Note: the PDK is modified. The flow below ran on IHP SG13G2 with a modified .lib file, in which the cells' delays, pin capacitances and power were randomly rescaled. The results are therefore not those of the original IHP SG13G2. The other PDK files (.lef, .gds, wire RC) are unchanged.

### config.mk
export PLATFORM = ihp-sg13g2
export DESIGN_NAME = word_fetch
export DESIGN_NICKNAME = d
export VERILOG_FILES = /design/src/rtl/word_fetch.sv
export SDC_FILE = /design/constraint.sdc
export NUM_CORES = 1
export LEC_CHECK = 0
export ABC_CLOCK_PERIOD_IN_PS = 1820
export BUFFER_PORTS_ARGS = -buffer_cell sg13g2_buf_2
export CAP_MARGIN = 30
export CORE_AREA = 35 35 136 139
export CTS_CLUSTER_DIAMETER = 150
export DETAILED_ROUTE_END_ITERATION = 16
export DIE_AREA = 0 0 171 174
export GPL_TIMING_DRIVEN = 0
export LIB_FILES = /design/modified/sg13g2_stdcell_typ_1p20V_25C.lib
export PLACE_DENSITY_LB_ADDON = 0.15
export SLEW_MARGIN = 30
export SYNTH_ARGS = -nofsm -noshare
export SYNTH_HDL_FRONTEND = slang
export SYNTH_SLANG_ARGS = --single-unit
### constraint.sdc
create_clock -name clock -period 1.82 [get_ports clock]
set_input_delay 0 -clock clock [delete_from_list [all_inputs] [get_ports clock]]
set_output_delay 0 -clock clock [all_outputs]
set_load 0.03 [all_outputs]
### src/rtl/word_fetch.sv
// -----------------------------------------------------------------------------
// word_fetch
//
// Picks the next word for the game from a ROM word bank. On a start request
// the 5-bit pseudo-random value coming from the random-number stage is
// qualified as a word index. A value qualifies when it lies inside the
// populated part of the bank and differs from the index of the previous word.
// Rejected values are retried on the following cycles with whatever the
// random stage offers next. After MAX_RETRY rejections a deterministic
// fallback index is used so that the fetch always completes. The chosen index
// is driven onto the ROM address and, after the ROM read latency, the word is
// captured and offered downstream with a valid/ack handshake.
//
// Ports
//   clock       in   1       system clock, rising edge
//   reset       in   1       synchronous active-high reset
//   start       in   1       request a new word (honoured in IDLE, or in HOLD
//                            together with word_ack)
//   rnd_in      in   ADDR_W  pseudo-random candidate index
//   rom_addr    out  ADDR_W  registered ROM word-bank address
//   rom_data    in   WORD_W  ROM read data, valid ROM_LAT cycles after
//                            rom_addr changes
//   word_out    out  WORD_W  captured word, stable while word_valid is high
//   word_index  out  ADDR_W  index of word_out
//   word_valid  out  1       word is being offered (HOLD)
//   word_ack    in   1       downstream consumed the word
//   busy        out  1       a fetch is in progress (SAMPLE or READ)
// -----------------------------------------------------------------------------
module word_fetch #(
  parameter int ADDR_W    = 5,
  parameter int WORD_W    = 40,
  parameter int NUM_WORDS = 20,
  parameter int ROM_LAT   = 1,
  parameter int MAX_RETRY = 8
) (
  input  logic              clock,
  input  logic              reset,
  input  logic              start,
  input  logic [ADDR_W-1:0] rnd_in,
  output logic [ADDR_W-1:0] rom_addr,
  input  logic [WORD_W-1:0] rom_data,
  output logic [WORD_W-1:0] word_out,
  output logic [ADDR_W-1:0] word_index,
  output logic              word_valid,
  input  logic              word_ack,
  output logic              busy
);

  // Counter widths: the retry counter must be able to reach MAX_RETRY, the
  // wait counter only counts 0..ROM_LAT-1.
  localparam int RETRY_W = $clog2(MAX_RETRY + 1);
  localparam int WAIT_W  = (ROM_LAT > 1) ? $clog2(ROM_LAT) : 1;

  localparam logic [RETRY_W-1:0] RETRY_LAST = RETRY_W'(MAX_RETRY - 1);
  localparam logic [RETRY_W-1:0] RETRY_ONE  = RETRY_W'(1);
  localparam logic [WAIT_W-1:0]  WAIT_LAST  = WAIT_W'(ROM_LAT - 1);
  localparam logic [WAIT_W-1:0]  WAIT_ONE   = WAIT_W'(1);
  localparam logic [ADDR_W-1:0]  ADDR_ONE   = ADDR_W'(1);
  localparam logic [ADDR_W-1:0]  LAST_IDX   = ADDR_W'(NUM_WORDS - 1);

  // The range test is done one bit wider than the index so that a fully
  // populated bank (NUM_WORDS = 2**ADDR_W) does not wrap the bound to zero.
  localparam logic [ADDR_W:0] NUM_WORDS_EXT = (ADDR_W + 1)'(NUM_WORDS);

  typedef enum logic [1:0] {
    S_IDLE,
    S_SAMPLE,
    S_READ,
    S_HOLD
  } state_t;

  state_t              state_q,     state_d;
  logic [ADDR_W-1:0]   rom_addr_q,  rom_addr_d;
  logic [WORD_W-1:0]   word_q,      word_d;
  logic [ADDR_W-1:0]   index_q,     index_d;
  logic                have_last_q, have_last_d;
  logic [RETRY_W-1:0]  retry_q,     retry_d;
  logic [WAIT_W-1:0]   wait_q,      wait_d;

  logic                in_range;
  logic                not_repeat;
  logic                sample_ok;
  logic [ADDR_W-1:0]   fallback_idx;

  // Candidate qualification. Before the first completed fetch there is no
  // previous word, so any in-range value is acceptable.
  assign in_range   = ({1'b0, rnd_in} < NUM_WORDS_EXT);
  assign not_repeat = !have_last_q || (rnd_in != index_q);
  assign sample_ok  = in_range && not_repeat;

  // Fallback walks to the word after the previous one, wrapping at the end
  // of the populated bank; with no previous word it starts at entry 0.
  assign fallback_idx = !have_last_q        ? '0 :
                        (index_q == LAST_IDX) ? '0 :
                        index_q + ADDR_ONE;

  // State and datapath registers, all cleared by reset.
  always_ff @(posedge clock) begin
    if (reset) begin
      state_q     <= S_IDLE;
      rom_addr_q  <= '0;
      word_q      <= '0;
      index_q     <= '0;
      have_last_q <= 1'b0;
      retry_q     <= '0;
      wait_q      <= '0;
    end else begin
      state_q     <= state_d;
      rom_addr_q  <= rom_addr_d;
      word_q      <= word_d;
      index_q     <= index_d;
      have_last_q <= have_last_d;
      retry_q     <= retry_d;
      wait_q      <= wait_d;
    end
  end

  // Next-state logic. Everything holds by default; rom_addr only moves on an
  // accept or a fallback, and the word/index only move at the end of READ.
  always_comb begin
    state_d     = state_q;
    rom_addr_d  = rom_addr_q;
    word_d      = word_q;
    index_d     = index_q;
    have_last_d = have_last_q;
    retry_d     = retry_q;
    wait_d      = wait_q;

    case (state_q)
      S_IDLE: begin
        if (start) begin
          state_d = S_SAMPLE;
          retry_d = '0;
        end
      end

      S_SAMPLE: begin
        if (sample_ok) begin
          rom_addr_d = rnd_in;
          wait_d     = '0;
          state_d    = S_READ;
        end else if (retry_q == RETRY_LAST) begin
          // This rejection would reach the retry limit: take the fallback.
          rom_addr_d = fallback_idx;
          retry_d    = retry_q + RETRY_ONE;
          wait_d     = '0;
          state_d    = S_READ;
        end else begin
          retry_d = retry_q + RETRY_ONE;
        end
      end

      S_READ: begin
        if (wait_q == WAIT_LAST) begin
          word_d      = rom_data;
          index_d     = rom_addr_q;
          have_last_d = 1'b1;
          state_d     = S_HOLD;
        end else begin
          wait_d = wait_q + WAIT_ONE;
        end
      end

      S_HOLD: begin
        if (word_ack) begin
          if (start) begin
            state_d = S_SAMPLE;
            retry_d = '0;
          end else begin
            state_d = S_IDLE;
          end
        end
      end

      default: begin
        state_d = S_IDLE;
      end
    endcase
  end

  assign rom_addr   = rom_addr_q;
  assign word_out   = word_q;
  assign word_index = index_q;
  assign word_valid = (state_q == S_HOLD);
  assign busy       = (state_q == S_SAMPLE) || (state_q == S_READ);

endmodule

### ihp-sg13g2_excerpts/config.mk
# Excerpt of ihp-sg13g2/config.mk
# A value set with ?= is a default, which the design's own settings replace.
export DONT_USE_CELLS += \
sg13g2_lgcp_1 \
sg13g2_sighold \
sg13g2_slgcp_1 \
sg13g2_dfrbp_2
export CORE_MARGIN ?= 17.5
export PLACE_DENSITY ?= 0.65
export MIN_ROUTING_LAYER    ?= Metal2
export MAX_ROUTING_LAYER    ?= Metal5
### ihp-sg13g2_excerpts/tech.lef
# Excerpt of ihp-sg13g2/lef/sg13g2_tech.lef
LAYER Metal1
  TYPE ROUTING ;
  DIRECTION HORIZONTAL ;
  PITCH 0.42 ;
  WIDTH 0.16 ;
END Metal1
LAYER Metal2
  TYPE ROUTING ;
  DIRECTION VERTICAL ;
  PITCH 0.48 ;
  WIDTH 0.20 ;
END Metal2
LAYER Metal3
  TYPE ROUTING ;
  DIRECTION HORIZONTAL ;
  PITCH 0.42 ;
  WIDTH 0.20 ;
END Metal3
LAYER Metal4
  TYPE ROUTING ;
  DIRECTION VERTICAL ;
  PITCH 0.48 ;
  WIDTH 0.20 ;
END Metal4
LAYER Metal5
  TYPE ROUTING ;
  DIRECTION HORIZONTAL ;
  PITCH 0.42 ;
  WIDTH 0.20 ;
END Metal5
# Excerpt of ihp-sg13g2/lef/sg13g2_stdcell.lef
SITE CoreSite
  CLASS CORE ;
  SIZE 0.48 BY 3.78 ;
END CoreSite
### ihp-sg13g2_excerpts/setRC.tcl
# Excerpt of ihp-sg13g2/setRC.tcl
# Resistance in kohm and capacitance in pF, per um of wire. Final timing uses extracted values instead.
set_layer_rc -layer Metal2 -resistance 2.53519E-03 -capacitance 1.69121E-04
set_layer_rc -layer Metal3 -resistance 1.54329E-03 -capacitance 1.82832E-04
set_layer_rc -layer Metal4 -resistance 6.31424E-04 -capacitance 1.66454E-04
set_layer_rc -layer Metal5 -resistance 6.84051E-04 -capacitance 8.57431E-05
set_wire_rc -signal -resistance 2.07259E-03 -capacitance 1.73072E-04
set_wire_rc -clock -resistance 2.48603E-03 -capacitance 1.44812E-04
### ihp-sg13g2_excerpts/modified/cells.lib
/* modified .lib: these are not the original PDK's values */
/* Excerpt of the modified library that the flow read. Cells: for some kinds of gate, the type with
   the most instances after synthesis (run 1). Some cells of the worst setup path after synthesis
   (run 1) are included. Delay tables are given for some arcs of that path, cut to the rows and
   columns near its slews and loads. Where several tables fit an arc's edges, the slowest sets its
   delay; tables that set no delay on this path are left out. The other tables are samples, cut to
   their first index points. Everything else is left out. */
/* /design/modified/sg13g2_stdcell_typ_1p20V_25C.lib (modified) */
library (sg13g2_stdcell_typ_1p20V_25C) {
  delay_model : table_lookup;
  capacitive_load_unit (1,pf);
  leakage_power_unit : "1pW";
  time_unit : "1ns";
  voltage_unit : "1V";
  input_threshold_pct_fall : 50;
  input_threshold_pct_rise : 50;
  nom_voltage : 1.2;
  output_threshold_pct_fall : 50;
  output_threshold_pct_rise : 50;
  slew_lower_threshold_pct_fall : 20;
  slew_lower_threshold_pct_rise : 20;
  slew_upper_threshold_pct_fall : 80;
  slew_upper_threshold_pct_rise : 80;
  power_lut_template (POWER_7x7ds1) {
    variable_1 : input_transition_time;
    variable_2 : total_output_net_capacitance;
  }
  lu_table_template (TIMING_DELAY_7x7ds1) {
    variable_1 : input_net_transition;
    variable_2 : total_output_net_capacitance;
  }
  power_lut_template (passive_POWER_7x1ds1) {
    variable_1 : input_transition_time;
  }
  cell (sg13g2_a21o_1) {
    area : 12.7008;
    pin (X) {
      direction : "output";
      function : "((A1*A2)+B1)";
      max_capacitance : 0.3;
      timing () {
        related_pin : "A2";
        timing_sense : positive_unate;
        timing_type : combinational;
        when : "!B1";
        cell_rise (TIMING_DELAY_7x7ds1) {
          index_1 ("0.0966, 0.174, 0.3294, 0.6408");
          index_2 ("0.001, 0.0234");
          values ( \
            "0.14621, 0.234263", \
            "0.176292, 0.265703", \
            "0.221675, 0.313529", \
            "0.287773, 0.386006" \
          );
        }
      }
    }
    pin (A1) {
      direction : "input";
      capacitance : 0.00209254;
    }
    pin (A2) {
      direction : "input";
      capacitance : 0.00216165;
    }
    pin (B1) {
      direction : "input";
      capacitance : 0.00202636;
    }
  }
  cell (sg13g2_a21oi_1) {
    area : 9.072;
    cell_leakage_power : 222.085;
    pin (Y) {
      direction : "output";
      function : "!((A1*A2)+B1)";
      max_capacitance : 0.3;
      internal_power () {
        related_pin : "B1";
        rise_power (POWER_7x7ds1) {
          index_1 ("0.0186, 0.0966, 0.174");
          index_2 ("0.001, 0.0234, 0.039");
          values ( \
            "0.00182997, 0.00219508, 0.0021614", \
            "0.00178146, 0.00199201, 0.0020312", \
            "0.00190712, 0.00192954, 0.0019781" \
          );
        }
      }
    }
    pin (A1) {
      direction : "input";
      capacitance : 0.00232072;
    }
    pin (A2) {
      direction : "input";
      capacitance : 0.00234811;
    }
    pin (B1) {
      direction : "input";
      capacitance : 0.00221628;
    }
  }
  cell (sg13g2_and2_1) {
    area : 9.072;
    cell_leakage_power : 269.716;
    pin (X) {
      direction : "output";
      function : "(A*B)";
      max_capacitance : 0.3;
      timing () {
        related_pin : "A";
        timing_sense : positive_unate;
        timing_type : combinational;
        cell_rise (TIMING_DELAY_7x7ds1) {
          index_1 ("0.0186, 0.0966, 0.174");
          index_2 ("0.001, 0.0234, 0.039");
          values ( \
            "0.08022, 0.163449, 0.21633", \
            "0.11917, 0.203576, 0.256365", \
            "0.144729, 0.230136, 0.283198" \
          );
        }
      }
    }
    pin (A) {
      direction : "input";
      capacitance : 0.00170352;
    }
    pin (B) {
      direction : "input";
      capacitance : 0.0016992;
    }
  }
  cell (sg13g2_buf_1) {
    area : 7.2576;
    cell_leakage_power : 116.936;
    pin (X) {
      direction : "output";
      function : "A";
      max_capacitance : 0.3;
    }
    pin (A) {
      direction : "input";
      capacitance : 0.00233129;
    }
  }
  cell (sg13g2_buf_8) {
    area : 23.5872;
    pin (X) {
      direction : "output";
      function : "A";
      max_capacitance : 2.4;
      timing () {
        related_pin : "A";
        timing_sense : positive_unate;
        timing_type : combinational;
        cell_rise (TIMING_DELAY_7x7ds1) {
          index_1 ("0.0186, 0.0966, 0.174");
          index_2 ("0.001, 0.1872, 0.312");
          values ( \
            "0.0486072, 0.111979, 0.150143", \
            "0.0815003, 0.145895, 0.183929", \
            "0.1029, 0.169003, 0.206956" \
          );
        }
      }
    }
    pin (A) {
      direction : "input";
      capacitance : 0.00882275;
    }
  }
  cell (sg13g2_dfrbpq_1) {
    area : 48.9888;
    cell_leakage_power : 479.885;
    pin (Q) {
      direction : "output";
      function : "IQ";
      max_capacitance : 0.3;
      timing () {
        related_pin : "CLK";
        timing_sense : non_unate;
        timing_type : rising_edge;
        cell_rise (TIMING_DELAY_7x7ds1) {
          index_1 ("0.0186, 0.0966");
          index_2 ("0.039, 0.0648, 0.108");
          values ( \
            "0.286062, 0.363681, 0.492787", \
            "0.327385, 0.404618, 0.533808" \
          );
        }
      }
    }
    pin (CLK) {
      direction : "input";
      capacitance : 0.00282507;
      internal_power () {
        rise_power (passive_POWER_7x1ds1) {
          index_1 ("0.0186, 0.0966");
          values ( \
            "0.0112677, 0.0108737" \
          );
        }
      }
    }
    pin (D) {
      direction : "input";
      capacitance : 0.00144801;
    }
    pin (RESET_B) {
      direction : "input";
      capacitance : 0.00518839;
    }
    ff (IQ,IQN) {
      clear : "RESET_B'";
      clocked_on : "CLK";
      next_state : "D";
    }
  }
  cell (sg13g2_inv_1) {
    area : 5.4432;
    cell_leakage_power : 61.1131;
    pin (Y) {
      direction : "output";
      function : "!(A)";
      max_capacitance : 0.3;
      timing () {
        related_pin : "A";
        timing_sense : negative_unate;
        timing_type : combinational;
        cell_rise (TIMING_DELAY_7x7ds1) {
          index_1 ("0.0186, 0.0966");
          index_2 ("0.001, 0.0234");
          values ( \
            "0.0242663, 0.100178", \
            "0.0470034, 0.150307" \
          );
        }
      }
    }
    pin (A) {
      direction : "input";
      capacitance : 0.00197854;
    }
  }
  cell (sg13g2_mux2_1) {
    area : 18.144;
    cell_leakage_power : 386.752;
    pin (X) {
      direction : "output";
      function : "(!S*A0)+(S*A1)";
      max_capacitance : 0.3;
      timing () {
        related_pin : "S";
        timing_sense : negative_unate;
        timing_type : combinational;
        when : "(A0 * !A1)";
        cell_fall (TIMING_DELAY_7x7ds1) {
          index_1 ("0.0186, 0.0966");
          index_2 ("0.001, 0.0234");
          values ( \
            "0.163556, 0.241527", \
            "0.202951, 0.280836" \
          );
        }
      }
    }
    pin (A0) {
      direction : "input";
      capacitance : 0.00191858;
    }
    pin (A1) {
      direction : "input";
      capacitance : 0.00199038;
    }
    pin (S) {
      direction : "input";
      capacitance : 0.00348471;
    }
  }
  cell (sg13g2_nand2_1) {
    area : 7.2576;
    cell_leakage_power : 132.43;
    pin (Y) {
      direction : "output";
      function : "!(A*B)";
      max_capacitance : 0.3;
      timing () {
        related_pin : "A";
        timing_sense : negative_unate;
        timing_type : combinational;
        cell_rise (TIMING_DELAY_7x7ds1) {
          index_1 ("0.0186, 0.0966");
          index_2 ("0.001, 0.0234, 0.039");
          values ( \
            "0.0220365, 0.0842545, 0.126193", \
            "0.0423944, 0.125628, 0.169062" \
          );
        }
      }
      internal_power () {
        related_pin : "B";
        rise_power (POWER_7x7ds1) {
          index_1 ("0.0186, 0.0966, 0.174");
          index_2 ("0.001, 0.0234");
          values ( \
            "0.0022826, 0.00245524", \
            "0.00210409, 0.00229595", \
            "0.00224022, 0.00222379" \
          );
        }
      }
    }
    pin (A) {
      direction : "input";
      capacitance : 0.00199129;
    }
    pin (B) {
      direction : "input";
      capacitance : 0.0020549;
    }
  }
  cell (sg13g2_nor2_1) {
    area : 7.2576;
    cell_leakage_power : 75.4604;
    pin (Y) {
      direction : "output";
      function : "!(A+B)";
      max_capacitance : 0.3;
    }
    pin (A) {
      direction : "input";
      capacitance : 0.00218929;
    }
    pin (B) {
      direction : "input";
      capacitance : 0.00210172;
    }
  }
  cell (sg13g2_nor4_2) {
    area : 21.7728;
    pin (Y) {
      direction : "output";
      function : "!(A+B+C+D)";
      max_capacitance : 0.6;
      timing () {
        related_pin : "B";
        timing_sense : negative_unate;
        timing_type : combinational;
        cell_rise (TIMING_DELAY_7x7ds1) {
          index_1 ("0.0186, 0.0966");
          index_2 ("0.001, 0.0468");
          values ( \
            "0.139387, 0.499384", \
            "0.172621, 0.534359" \
          );
        }
      }
    }
    pin (A) {
      direction : "input";
      capacitance : 0.00414639;
    }
    pin (B) {
      direction : "input";
      capacitance : 0.00411636;
    }
    pin (C) {
      direction : "input";
      capacitance : 0.00408388;
    }
    pin (D) {
      direction : "input";
      capacitance : 0.00398446;
    }
  }
  cell (sg13g2_o21ai_1) {
    area : 9.072;
    cell_leakage_power : 135.505;
    pin (Y) {
      direction : "output";
      function : "!((A1+A2)*B1)";
      max_capacitance : 0.3;
      timing () {
        related_pin : "A1";
        timing_sense : negative_unate;
        timing_type : combinational;
        cell_rise (TIMING_DELAY_7x7ds1) {
          index_1 ("0.0186, 0.0966, 0.174");
          index_2 ("0.001, 0.0234");
          values ( \
            "0.0888992, 0.297424", \
            "0.126813, 0.340523", \
            "0.151466, 0.377407" \
          );
        }
      }
    }
    pin (A1) {
      direction : "input";
      capacitance : 0.00316926;
    }
    pin (A2) {
      direction : "input";
      capacitance : 0.00314016;
    }
    pin (B1) {
      direction : "input";
      capacitance : 0.00301705;
    }
  }
  cell (sg13g2_or4_1) {
    area : 14.5152;
    cell_leakage_power : 130.314;
    pin (X) {
      direction : "output";
      function : "(A+B+C+D)";
      max_capacitance : 0.3;
      timing () {
        related_pin : "A";
        timing_sense : positive_unate;
        timing_type : combinational;
        cell_rise (TIMING_DELAY_7x7ds1) {
          index_1 ("0.0186, 0.0966, 0.174");
          index_2 ("0.001, 0.0234, 0.039");
          values ( \
            "0.066199, 0.134447, 0.177748", \
            "0.108417, 0.176516, 0.219832", \
            "0.137591, 0.2069, 0.250058" \
          );
        }
      }
    }
    pin (A) {
      direction : "input";
      capacitance : 0.00194089;
    }
    pin (B) {
      direction : "input";
      capacitance : 0.00187286;
    }
    pin (C) {
      direction : "input";
      capacitance : 0.00184829;
    }
    pin (D) {
      direction : "input";
      capacitance : 0.00178672;
    }
  }
  cell (sg13g2_tiehi) {
    area : 7.2576;
    cell_leakage_power : 72.002;
    pin (L_HI) {
      direction : "output";
      function : "1";
    }
  }
  cell (sg13g2_xor2_1) {
    area : 14.5152;
    cell_leakage_power : 186.665;
    pin (X) {
      direction : "output";
      function : "(A^B)";
      max_capacitance : 0.3;
      timing () {
        related_pin : "A";
        timing_sense : non_unate;
        timing_type : combinational;
        cell_fall (TIMING_DELAY_7x7ds1) {
          index_1 ("0.174, 0.3294");
          index_2 ("0.001, 0.0234, 0.039");
          values ( \
            "0.0877118, 0.198236, 0.262024", \
            "0.112859, 0.248904, 0.320076" \
          );
        }
      }
    }
    pin (A) {
      direction : "input";
      capacitance : 0.0052282;
    }
    pin (B) {
      direction : "input";
      capacitance : 0.00467341;
    }
  }
}
The following results are with the modified .lib, not the original.
After elaboration in Yosys (flattened, before gate mapping):

Cells that the tools add are included.

* bits of input ports: 49
* logic and storage cells: 55
* flip-flop bits (word level): 58
* output and inout port bits: 52

* order comparisons: 1
* add/subtract/negate cells: 3
* bitwise gates (word level): 1
* eq/ne operators: 11
* mux-type cells: 19
* reductions and logical operators: 13

Operators by type and width (count)
* $mux 5: 4
* $mux 4: 3
* $pmux 4 s3: 1
* $mux 2: 5
* $pmux 2 s4: 1
* $ne 2x2->1 const B: 3
* $reduce_and 2->1: 3
* $add 5x1->5 const B: 1
* $eq 5x5->1 const B: 1
* $lt 5x5->1 const B: 1
* $ne 5x5->1: 1
* $add 4x1->4 const B: 1
* $eq 2x2->1 const B: 2
* $eq 4x3->1 const B: 1
* $mux 1: 4
* $reduce_and 4->1: 1
* $reduce_bool 2->1: 2
* $ne 3x3->1 const B: 1
* $reduce_and 3->1: 1
* $reduce_bool 3->1: 1
* $eq 2x1->1 const B: 1
* $logic_not 2->1: 1
* $logic_or 1x1->1: 2
* $ne 2x1->1 const B: 1
* other kinds (5): 5

Longest topological paths before layout:

Gate-level depths: netlist (run 1).

* depth after elaboration: 5
* mapped depth: 7
* depth with buffers taken out: 5

Least setup slack after synthesis (run 1):

OpenSTA, ideal clock, no wires.

* path kind: register to register
* start point: reg index_q[3], in the netlist word_index[3]
* end point: reg rom_addr_q[1], in the netlist rom_addr[1]
* data arrival time: 1238 ps
* stages on the path, launching flop included: 7
* clock period less this slack: 1374 ps
* required time: 1683 ps
* path slack: 446 ps
* library setup time: 137 ps
* buffers on the path: 1
* path through: dfrbpq_1 xor2_1 nor4_2 a21o_1 buf_8 mux2_1 a21oi_2

* longest elaborated chain between the ends: 5
* elaborated cells on any way between the ends: 10
* classes of those cells: 2 x eq/ne; 4 x mux; 4 x reduce/logical

Ends and longest elaborated chain
* from (decl): RTL line 75 `logic [ADDR_W-1:0] index_q, index_d;`
* from (signal assigned): RTL line 111 `index_q <= index_d;`
* $eq 5x5->1 or $ne 5x5->1 (tied branches): RTL line 94, 88
* $mux 5 or $logic_or 1x1->1 (tied branches): RTL line 94, 88
* $mux 5 or $logic_and 1x1->1 (tied branches): RTL line 93, 89
* $mux 5 or $reduce_bool 2->1 (tied branches)
* $mux 5 or $reduce_and 2->1 (tied branches)
* to (signal assigned): RTL line 109 `rom_addr_q <= rom_addr_d;`
* to (decl): RTL line 73 `logic [ADDR_W-1:0] rom_addr_q, rom_addr_d;`

Parallel ways exist; a longest one is shown, timed or not. The select of a mux whose other input is x is not followed.
A chain may end at the register's enable or synchronous reset.

Final worst setup path (run 1):

* start point: reg index_q[3], in the netlist word_index[3]
* end point: reg retry_q[3]

* longest elaborated chain between the ends: 5

Ends and longest elaborated chain
* $ne 5x5->1: RTL line 88 `assign not_repeat = !have_last_q || (rnd_in != index_q);`
* $logic_or 1x1->1: RTL line 88
* $logic_and 1x1->1: RTL line 89 `assign sample_ok = in_range && not_repeat;`
* $ne 2x2->1 (no line)
* $reduce_and 3->1 (no line)
* to (signal assigned): RTL line 113 `retry_q <= retry_d;`
* to (decl): RTL line 77 `logic [RETRY_W-1:0] retry_q, retry_d;`

No other way between the ends.

Cells and area after synthesis (run 1), for the excerpt's cell types:

Cells by type
* nand2_1: count 102, area 740.3 sq um
* dfrbpq_1: count 57, area 2792.4 sq um
* a21oi_1: count 56, area 508.0 sq um
* buf_1: count 15, area 108.9 sq um
* nor2_1: count 11, area 79.8 sq um
* o21ai_1: count 10, area 90.7 sq um
* inv_1: count 8, area 43.5 sq um
* xor2_1: count 6, area 87.1 sq um
* a21o_1: count 3, area 38.1 sq um
* and2_1: count 3, area 27.2 sq um
* or4_1: count 2, area 29.0 sq um
* buf_8: count 1, area 23.6 sq um
* nor4_2: count 1, area 21.8 sq um
* mux2_1: count 1, area 18.1 sq um
* tiehi: count 1, area 7.3 sq um
* other types (12): count 33, area 342.8 sq um
* all cells: count 310, area 4958.6 sq um

Worst setup path after synthesis (run 1), arc by arc:

OpenSTA, ideal clock, no wires.

* path kind: register to register
* launch clock arrival: 0.0000 ns

Arc by arc
* dfrbpq_1: arc CLK to Q, edges rise to rise, input slew 0.0000 ns, load 0.0485 pF, arc delay 0.3048 ns
* xor2_1: arc A to X, edges rise to fall, input slew 0.2200 ns, load 0.0041 pF, arc delay 0.1116 ns
* nor4_2: arc B to Y, edges fall to rise, input slew 0.0652 ns, load 0.0141 pF, arc delay 0.2624 ns
* a21o_1: arc A2 to X, edges rise to rise, input slew 0.2370 ns, load 0.0090 pF, arc delay 0.2269 ns
* buf_8: arc A to X, edges rise to rise, input slew 0.0677 ns, load 0.0212 pF, arc delay 0.0763 ns
* mux2_1: arc S to X, edges rise to fall, input slew 0.0229 ns, load 0.0046 pF, arc delay 0.1783 ns
* a21oi_2: arc A2 to Y, edges fall to rise, input slew 0.0471 ns, load 0.0014 pF, arc delay 0.0774 ns

* data arrival time: 1.2377 ns
* required time: 1.6833 ns
* path slack: 0.4456 ns

The following results are with the modified .lib, not the original.
==> results of run 1 <==
-- cell families (layout without fill, tap and decap cells) --
| kind of cell | count (synthesis) | count (layout) |
|---|---|---|
| AND/OR/NAND/NOR | 144 | 144 |
| AO/OA/AOI/OAI | 76 | 76 |
| flip-flops | 57 | 57 |
| buffers and inverters | 25 | 214 |
| XOR/XNOR | 6 | 6 |
| other | 1 | 57 |
| multiplexers | 1 | 1 |
-- area by class of cell --
cell class | count | area share, %
inverter | 8 | 0.570
timing repair buffer | 165 | 23.8
sequential | 57 | 36.6
multi-input combinational | 227 | 25.8
buffer | 17 | 1.92
clock buffer | 24 | 5.96
tie | 57 | 5.42
-- where the power goes --
part           switching [mW]  internal [mW]
combinational           0.196          0.185
sequential             0.0235           1.82
clock                   0.373          0.840
-- per-stage QoR --
stage	cell area [sq um]	power (mW)	utilization, %	hold slack, ns	setup slack [ns]
2_1_floorplan	5370	2.02	-	0.116	0.446
3_3_place_gp	6270	2.15	63.3	0.173	0.432
3_5_place_dp	6400	2.16	64.6	0.175	0.323
4_1_cts	7640	3.46	77.1	0.00115	0.310
5_1_grt	7640	3.56	77.1	0.0357	0.177
6_report	7640	3.44	77.1	0.0147	0.308
-- worst register-to-register path, stage delays in order (launching register included) --
cell,delay (ns)
dfrbpq_1,0.28
xor2_1,0.11
nor4_2,0.30
a21o_1,0.25
buf_8,0.08
buf_1,0.12
a21o_1,0.17
nand3_1,0.07
-- registers in the layout (all words and copies together), names as in the netlist --
register     count
have_last_q      1
retry_q          4
rom_addr         5
state_q          2
word_index       5
word_out        40
-- routing by layer --
metal / up-vias / part of all wire [%]
Metal1: 1504 / -
Metal2: 1281 / 59
Metal4: 0 / 3.2
Metal3: 67 / 38
Metal5: - / 0
-- layout by cell type, fill, tap and decap left out --
cell type,n
a21o_1,3
a21oi_1,56
a21oi_2,2
a221oi_1,2
a22oi_1,3
and2_1,3
and3_1,2
buf_1,32
buf_2,107
buf_4,2
buf_8,17
dfrbpq_1,57
dlygate4sd3_1,48
inv_1,8
mux2_1,1
nand2_1,102
nand2b_1,8
nand3_1,6
nand4_1,1
nor2_1,11
nor2b_1,2
nor3_1,4
nor4_1,1
nor4_2,1
o21ai_1,10
or2_1,1
or4_1,2
tiehi,57
xor2_1,6
-- path summary, 6_finish.rpt --
kind,to,slack [ns],depth (start not counted)
max,retry_q[3],0.31,7
min,state_q[1],0.01,4
max reg2reg,retry_q[3],0.31,7
min reg2reg,word_out[15],0.31,2
==> metrics.txt, run 1 <==
number of global-route vias before repair 2830; Worst Tran Pin Value 0.288 ns; htree depth 4; grt Metal2 use 17.1%; clock-pin slew on the worst setup and hold paths 0.03 ns; cell family with most CP delay compound AO/OA/AOI/OAI gates; min-delay worst type input port to flip-flop; DRC Markers 0; GRT Util Overall 6.35%; final std cells w/o fill 555; ranking of synthesized cells by area dfrbpq_1 (56%), nand2_1 (15%), a21oi_1 (10%), buf_1 (2.2%), o21ai_1 (1.8%); Post-DP HPWL 10500 um; Final ANT Viol Nets 0; post-route minimum period 1.51 ns; Avg Cell Area, Syn 16.0 sq um; area occupied by registers 2790 sq um; Synth Flop Type dfrbpq_1; crit path capture type flip-flop; Die W 171 um; setup violators final 0; number of DRC markers in iteration 0 171; post-synth top area share 56.3%; post_cts resized 0; Metal3 Use GR 8.87%; Final Cycle Share 83.1%; Chip Height 174 um; most frequent cells after synthesis nand2_1 (102), dfrbpq_1 (57), a21oi_1 (56); Port Buf Inserts 100; CTS sink cnt 57; Setup crit start kind flip-flop; min-delay src word_ack; grt Metal4 use 0.218%; hold_buf cts 48; max-fanout violation count 1; number of max-cap violations 0; Unique masters post-synth 27; synth warn 1; routed wl Metal3 5380 um; gr ovfl total 0; CP Data Arrival Time 1.66 ns; Max Freq 661 MHz; first-pass GRT wire length 20700 um; most frequent CP cell a21o_1; Worst EP required 1.97 ns; Site Rows 26; # placed instances 483; XOR/XNOR share of the synthesized area 1.76%; total CTS buffers 17; # fillers 438; CP bufs+invs 2; CP peak stage delay 0.30 ns; Layout area overhead 54.0%; most numerous cell in the Yosys netlist nand2_1; Leak Pwr 235 nW; busiest grt layer Metal2; layout cell share with drive strength beyond 1 23.2%; r2r startpoint word_index[3]; CP cell instances xor2_1 -> nor4_2 -> a21o_1 -> buf_8 -> buf_1 -> a21o_1 -> nand3_1; register bit total from synthesis 57; CTS tree built; Post-CTS Setup Inserts 0; Core ar. 9910 sq um; Compound-Gate Fraction of Synth Area 14.7%; RSZ-0062 raised after global routing false; DR pass1 iterations 4; IO Pins 101; Metal2 WL 8230 um; critical path class flip-flop to flip-flop; area fraction in and, or, nand and nor cells after synthesis 22.9%; CTS Buffer Depth 2; clock root buffer buf_4; Metal4 routed WL 447 um; crit path launch word_index[3]; mux cell area share after synthesis 0.366%; initial antenna violation count 0; Multi-input gate area 1970 sq um; DIE AREA 29800 sq um; Via-to-Cell Ratio 5.14; GP Congestion 0.551; Clock Latency Late Sink 0.28 ns; Total Wirelength 14100 um; total negative slack 0 ns; Peak VDD IR 7.09 mV; Crit-path slowest cell nor4_2; diode count 0; largest net degree at the start of global routing 17; Clock Skew 0.00492 ns; vias post-DR 2852; post-synthesis sequential area ratio 56.3%; average wire per standard cell 25.3 um; Final Slew Violations 0; Slew HR 88.5%; CP max FO 8; Tap Cells 0; largest family of logic cells by synthesized area simple AND/OR/NAND/NOR gates; failing checks max-fanout violations; Synth area leader dfrbpq_1; Final Hold Viols 0; PwrDens 451 nW/um^2; Total Nets Final 599; status finished, violations left; Syn Inst Count 310; mapped cell area 4960 sq um; Initial Util 50.1%
Power figures use the tool's default switching activity.
==> inputs of run 2 (changes only) <==
Settings changed: ABC_CLOCK_PERIOD_IN_PS 1820 to 1550.
Clock period 1.82 ns to 1.55 ns, I/O delays scaled along.
The following results are with the modified .lib, not the original.
==> metrics.txt, run 2 (synthesized netlist as in run 1, its figures left out) <==
Hold Slack 0.0205 ns (+0.00581 ns); DRC Markers 0 (unchanged); Slew HR 88.5% (about the same); CTS Buffer Depth 2 (unchanged); most common cell after layout, fill and taps aside buf_2; Initial Util 50.1% (unchanged); CTS sink cnt 57 (unchanged); DR pass1 iterations 4 (unchanged); DIE AREA 29800 sq um (unchanged); Final ANT Viol Nets 0 (unchanged); Port Buf Inserts 100 (unchanged); Layout area overhead 54.4%; most frequent cells in the layout buf_2 (109), nand2_1 (102), dfrbpq_1 (57), tiehi (57), a21oi_1 (56); Peak VDD IR 8.32 mV (+17%); CP Data Arrival Time 1.61 ns (-0.05 ns); htree depth 4 (unchanged); Die W 171 um (unchanged); Clock Skew 0.00480 ns (-0.000118 ns); Switch Pwr 699 uW (+18%); GRT Util Overall 6.35% (unchanged); average wire per standard cell 25.4 um (+0.31%); Clock Latency Late Sink 0.28 ns (about the same); max-fanout violation count 1 (unchanged); layout cell share with drive strength beyond 1 23.7% (+0.46 points); number of global-route vias before repair 2830 (unchanged); clock root buffer buf_4; largest net degree at the start of global routing 17 (unchanged); CP max FO 8 (unchanged); Final Slew Violations 0 (unchanged); Via-to-Cell Ratio 5.12 (-0.43%); CTS tree built; total negative slack 0 ns (unchanged); Chip Height 174 um (unchanged); Leak Pwr 233 nW (-0.83%); Total Wirelength 14100 um (+0.67%); # fillers 439 (+0.23%); number of DRC markers in iteration 0 171 (unchanged); number of max-cap violations 0 (unchanged); IO Pins 101 (unchanged); Final Hold Viols 0 (unchanged); clock-pin slew on the worst setup and hold paths 0.03 ns (about the same); min-delay worst type input port to flip-flop; GP Congestion 0.551 (unchanged); max reg flops 40 (unchanged); Setup crit start kind flip-flop; Post-DP HPWL 10500 um (unchanged); status finished, violations left; Reg power frac 53.6% (about the same); failing checks max-fanout violations; Max Freq 683 MHz (+3.3%); setup violators final 0 (unchanged); first-pass GRT wire length 20700 um (unchanged); crit path capture type flip-flop; gr ovfl total 0 (unchanged); Site Rows 26 (unchanged); vias post-DR 2850 (-0.070%); PwrDens 528 nW/um^2 (+17%); Clock power frac 35.3% (about the same); diode count 0 (unchanged); Switching Share 17.3% (+0.058 points); critical path class flip-flop to flip-flop; Total Nets Final 601 (+0.33%); Tap Cells 0 (unchanged); Core ar. 9910 sq um (unchanged); initial antenna violation count 0 (unchanged); RSZ-0062 raised after global routing false; total CTS buffers 17 (unchanged); Worst EP required 1.70 ns (-0.27 ns); Pint 3.35 mW (+17%); Logic pwr share 11.1% (about the same); post-route minimum period 1.46 ns (-0.0481 ns); Final Cycle Share 94.5% (+11 points); Worst Tran Pin Value 0.287 ns (-0.000483 ns)
[run 2: cell types whose count changed in the layout (fill, tap and decap cells not counted)]
| cell | delta |
|---|---|
| buf_2 | +2 |
| nor2_2 | +1 |
| nor2_1 | -1 |
[run 2: timing repair]
| item | in CTS | in global routing |
|---|---|---|
| setup buffers | 0 | 2 |
| hold buffers | 48 | 0 |
| gates resized for setup | 0 | 2 |
| endpoints found under the setup margin | 0 | 9 |
| endpoints found under the hold margin | 44 | 0 |
[run 2: stage by stage]
step                      utilization (%)  instance area [sq um]  setup slack (ns)  total power, mW  cells
after global placement               63.3                   6270             0.162             2.52    466
after floorplan                         -                   5370             0.176             2.37    366
after global routing                 77.3                   7660           0.00655             4.18    557
after detailed placement             64.6                   6400            0.0531             2.54    483
final                                77.3                   7660            0.0858             4.05    557
after CTS                            77.1                   7640            0.0399             4.06    555
[run 2: critical path, stage by stage (launching register included)]
cell and delay [ns]:
dfrbpq_1 0.28, xor2_1 0.16, nor4_2 0.07, buf_2 0.09
a221oi_1 0.19, buf_4 0.13, buf_1 0.14, nor2b_1 0.17
a21oi_1 0.10
[run 2: power by group through the flow]
stage | Clock, mW | Sequential, mW | Combinational [mW]
3_5_place_dp | 0 | 2.19 | 0.356
2_1_floorplan | 0 | 2.23 | 0.136
3_3_place_gp | 0 | 2.18 | 0.336
5_1_grt | 1.51 | 2.18 | 0.491
6_report | 1.43 | 2.17 | 0.449
4_1_cts | 1.45 | 2.17 | 0.443
[run 2: metal layers]
layer	global-route usage (%)	wire length (um)	vias up
Metal5	0	0	-
Metal1	-	-	1508
Metal4	0.218	507	0
Metal3	8.87	5390	73
Metal2	17.1	8250	1269
[run 2: final timing paths]
path / cells after the start / to / slack, ns / start
setup / recovery: 8 / rom_addr[2] / 0.09 / word_index[3]
hold / removal: 3 / rom_addr[0] / 0.02 / rnd_in[0]
setup reg to reg: 8 / rom_addr[2] / 0.09 / word_index[3]
hold reg to reg: 2 / word_out[15] / 0.32 / word_out[15]
[run 2: area by class of cell]
| type | count | area (sq um) | area share (%) |
|---|---|---|---|
| Sequential cell | 57 | 2790 | 36.5 |
| Tie cell | 57 | 414 | 5.40 |
| Multi-Input combinational cell | 227 | 1970 | 25.8 |
| Buffer | 17 | 147 | 1.92 |
| Inverter | 8 | 43.5 | 0.569 |
| Clock buffer | 24 | 455 | 5.95 |
| Timing Repair Buffer | 167 | 1830 | 23.9 |
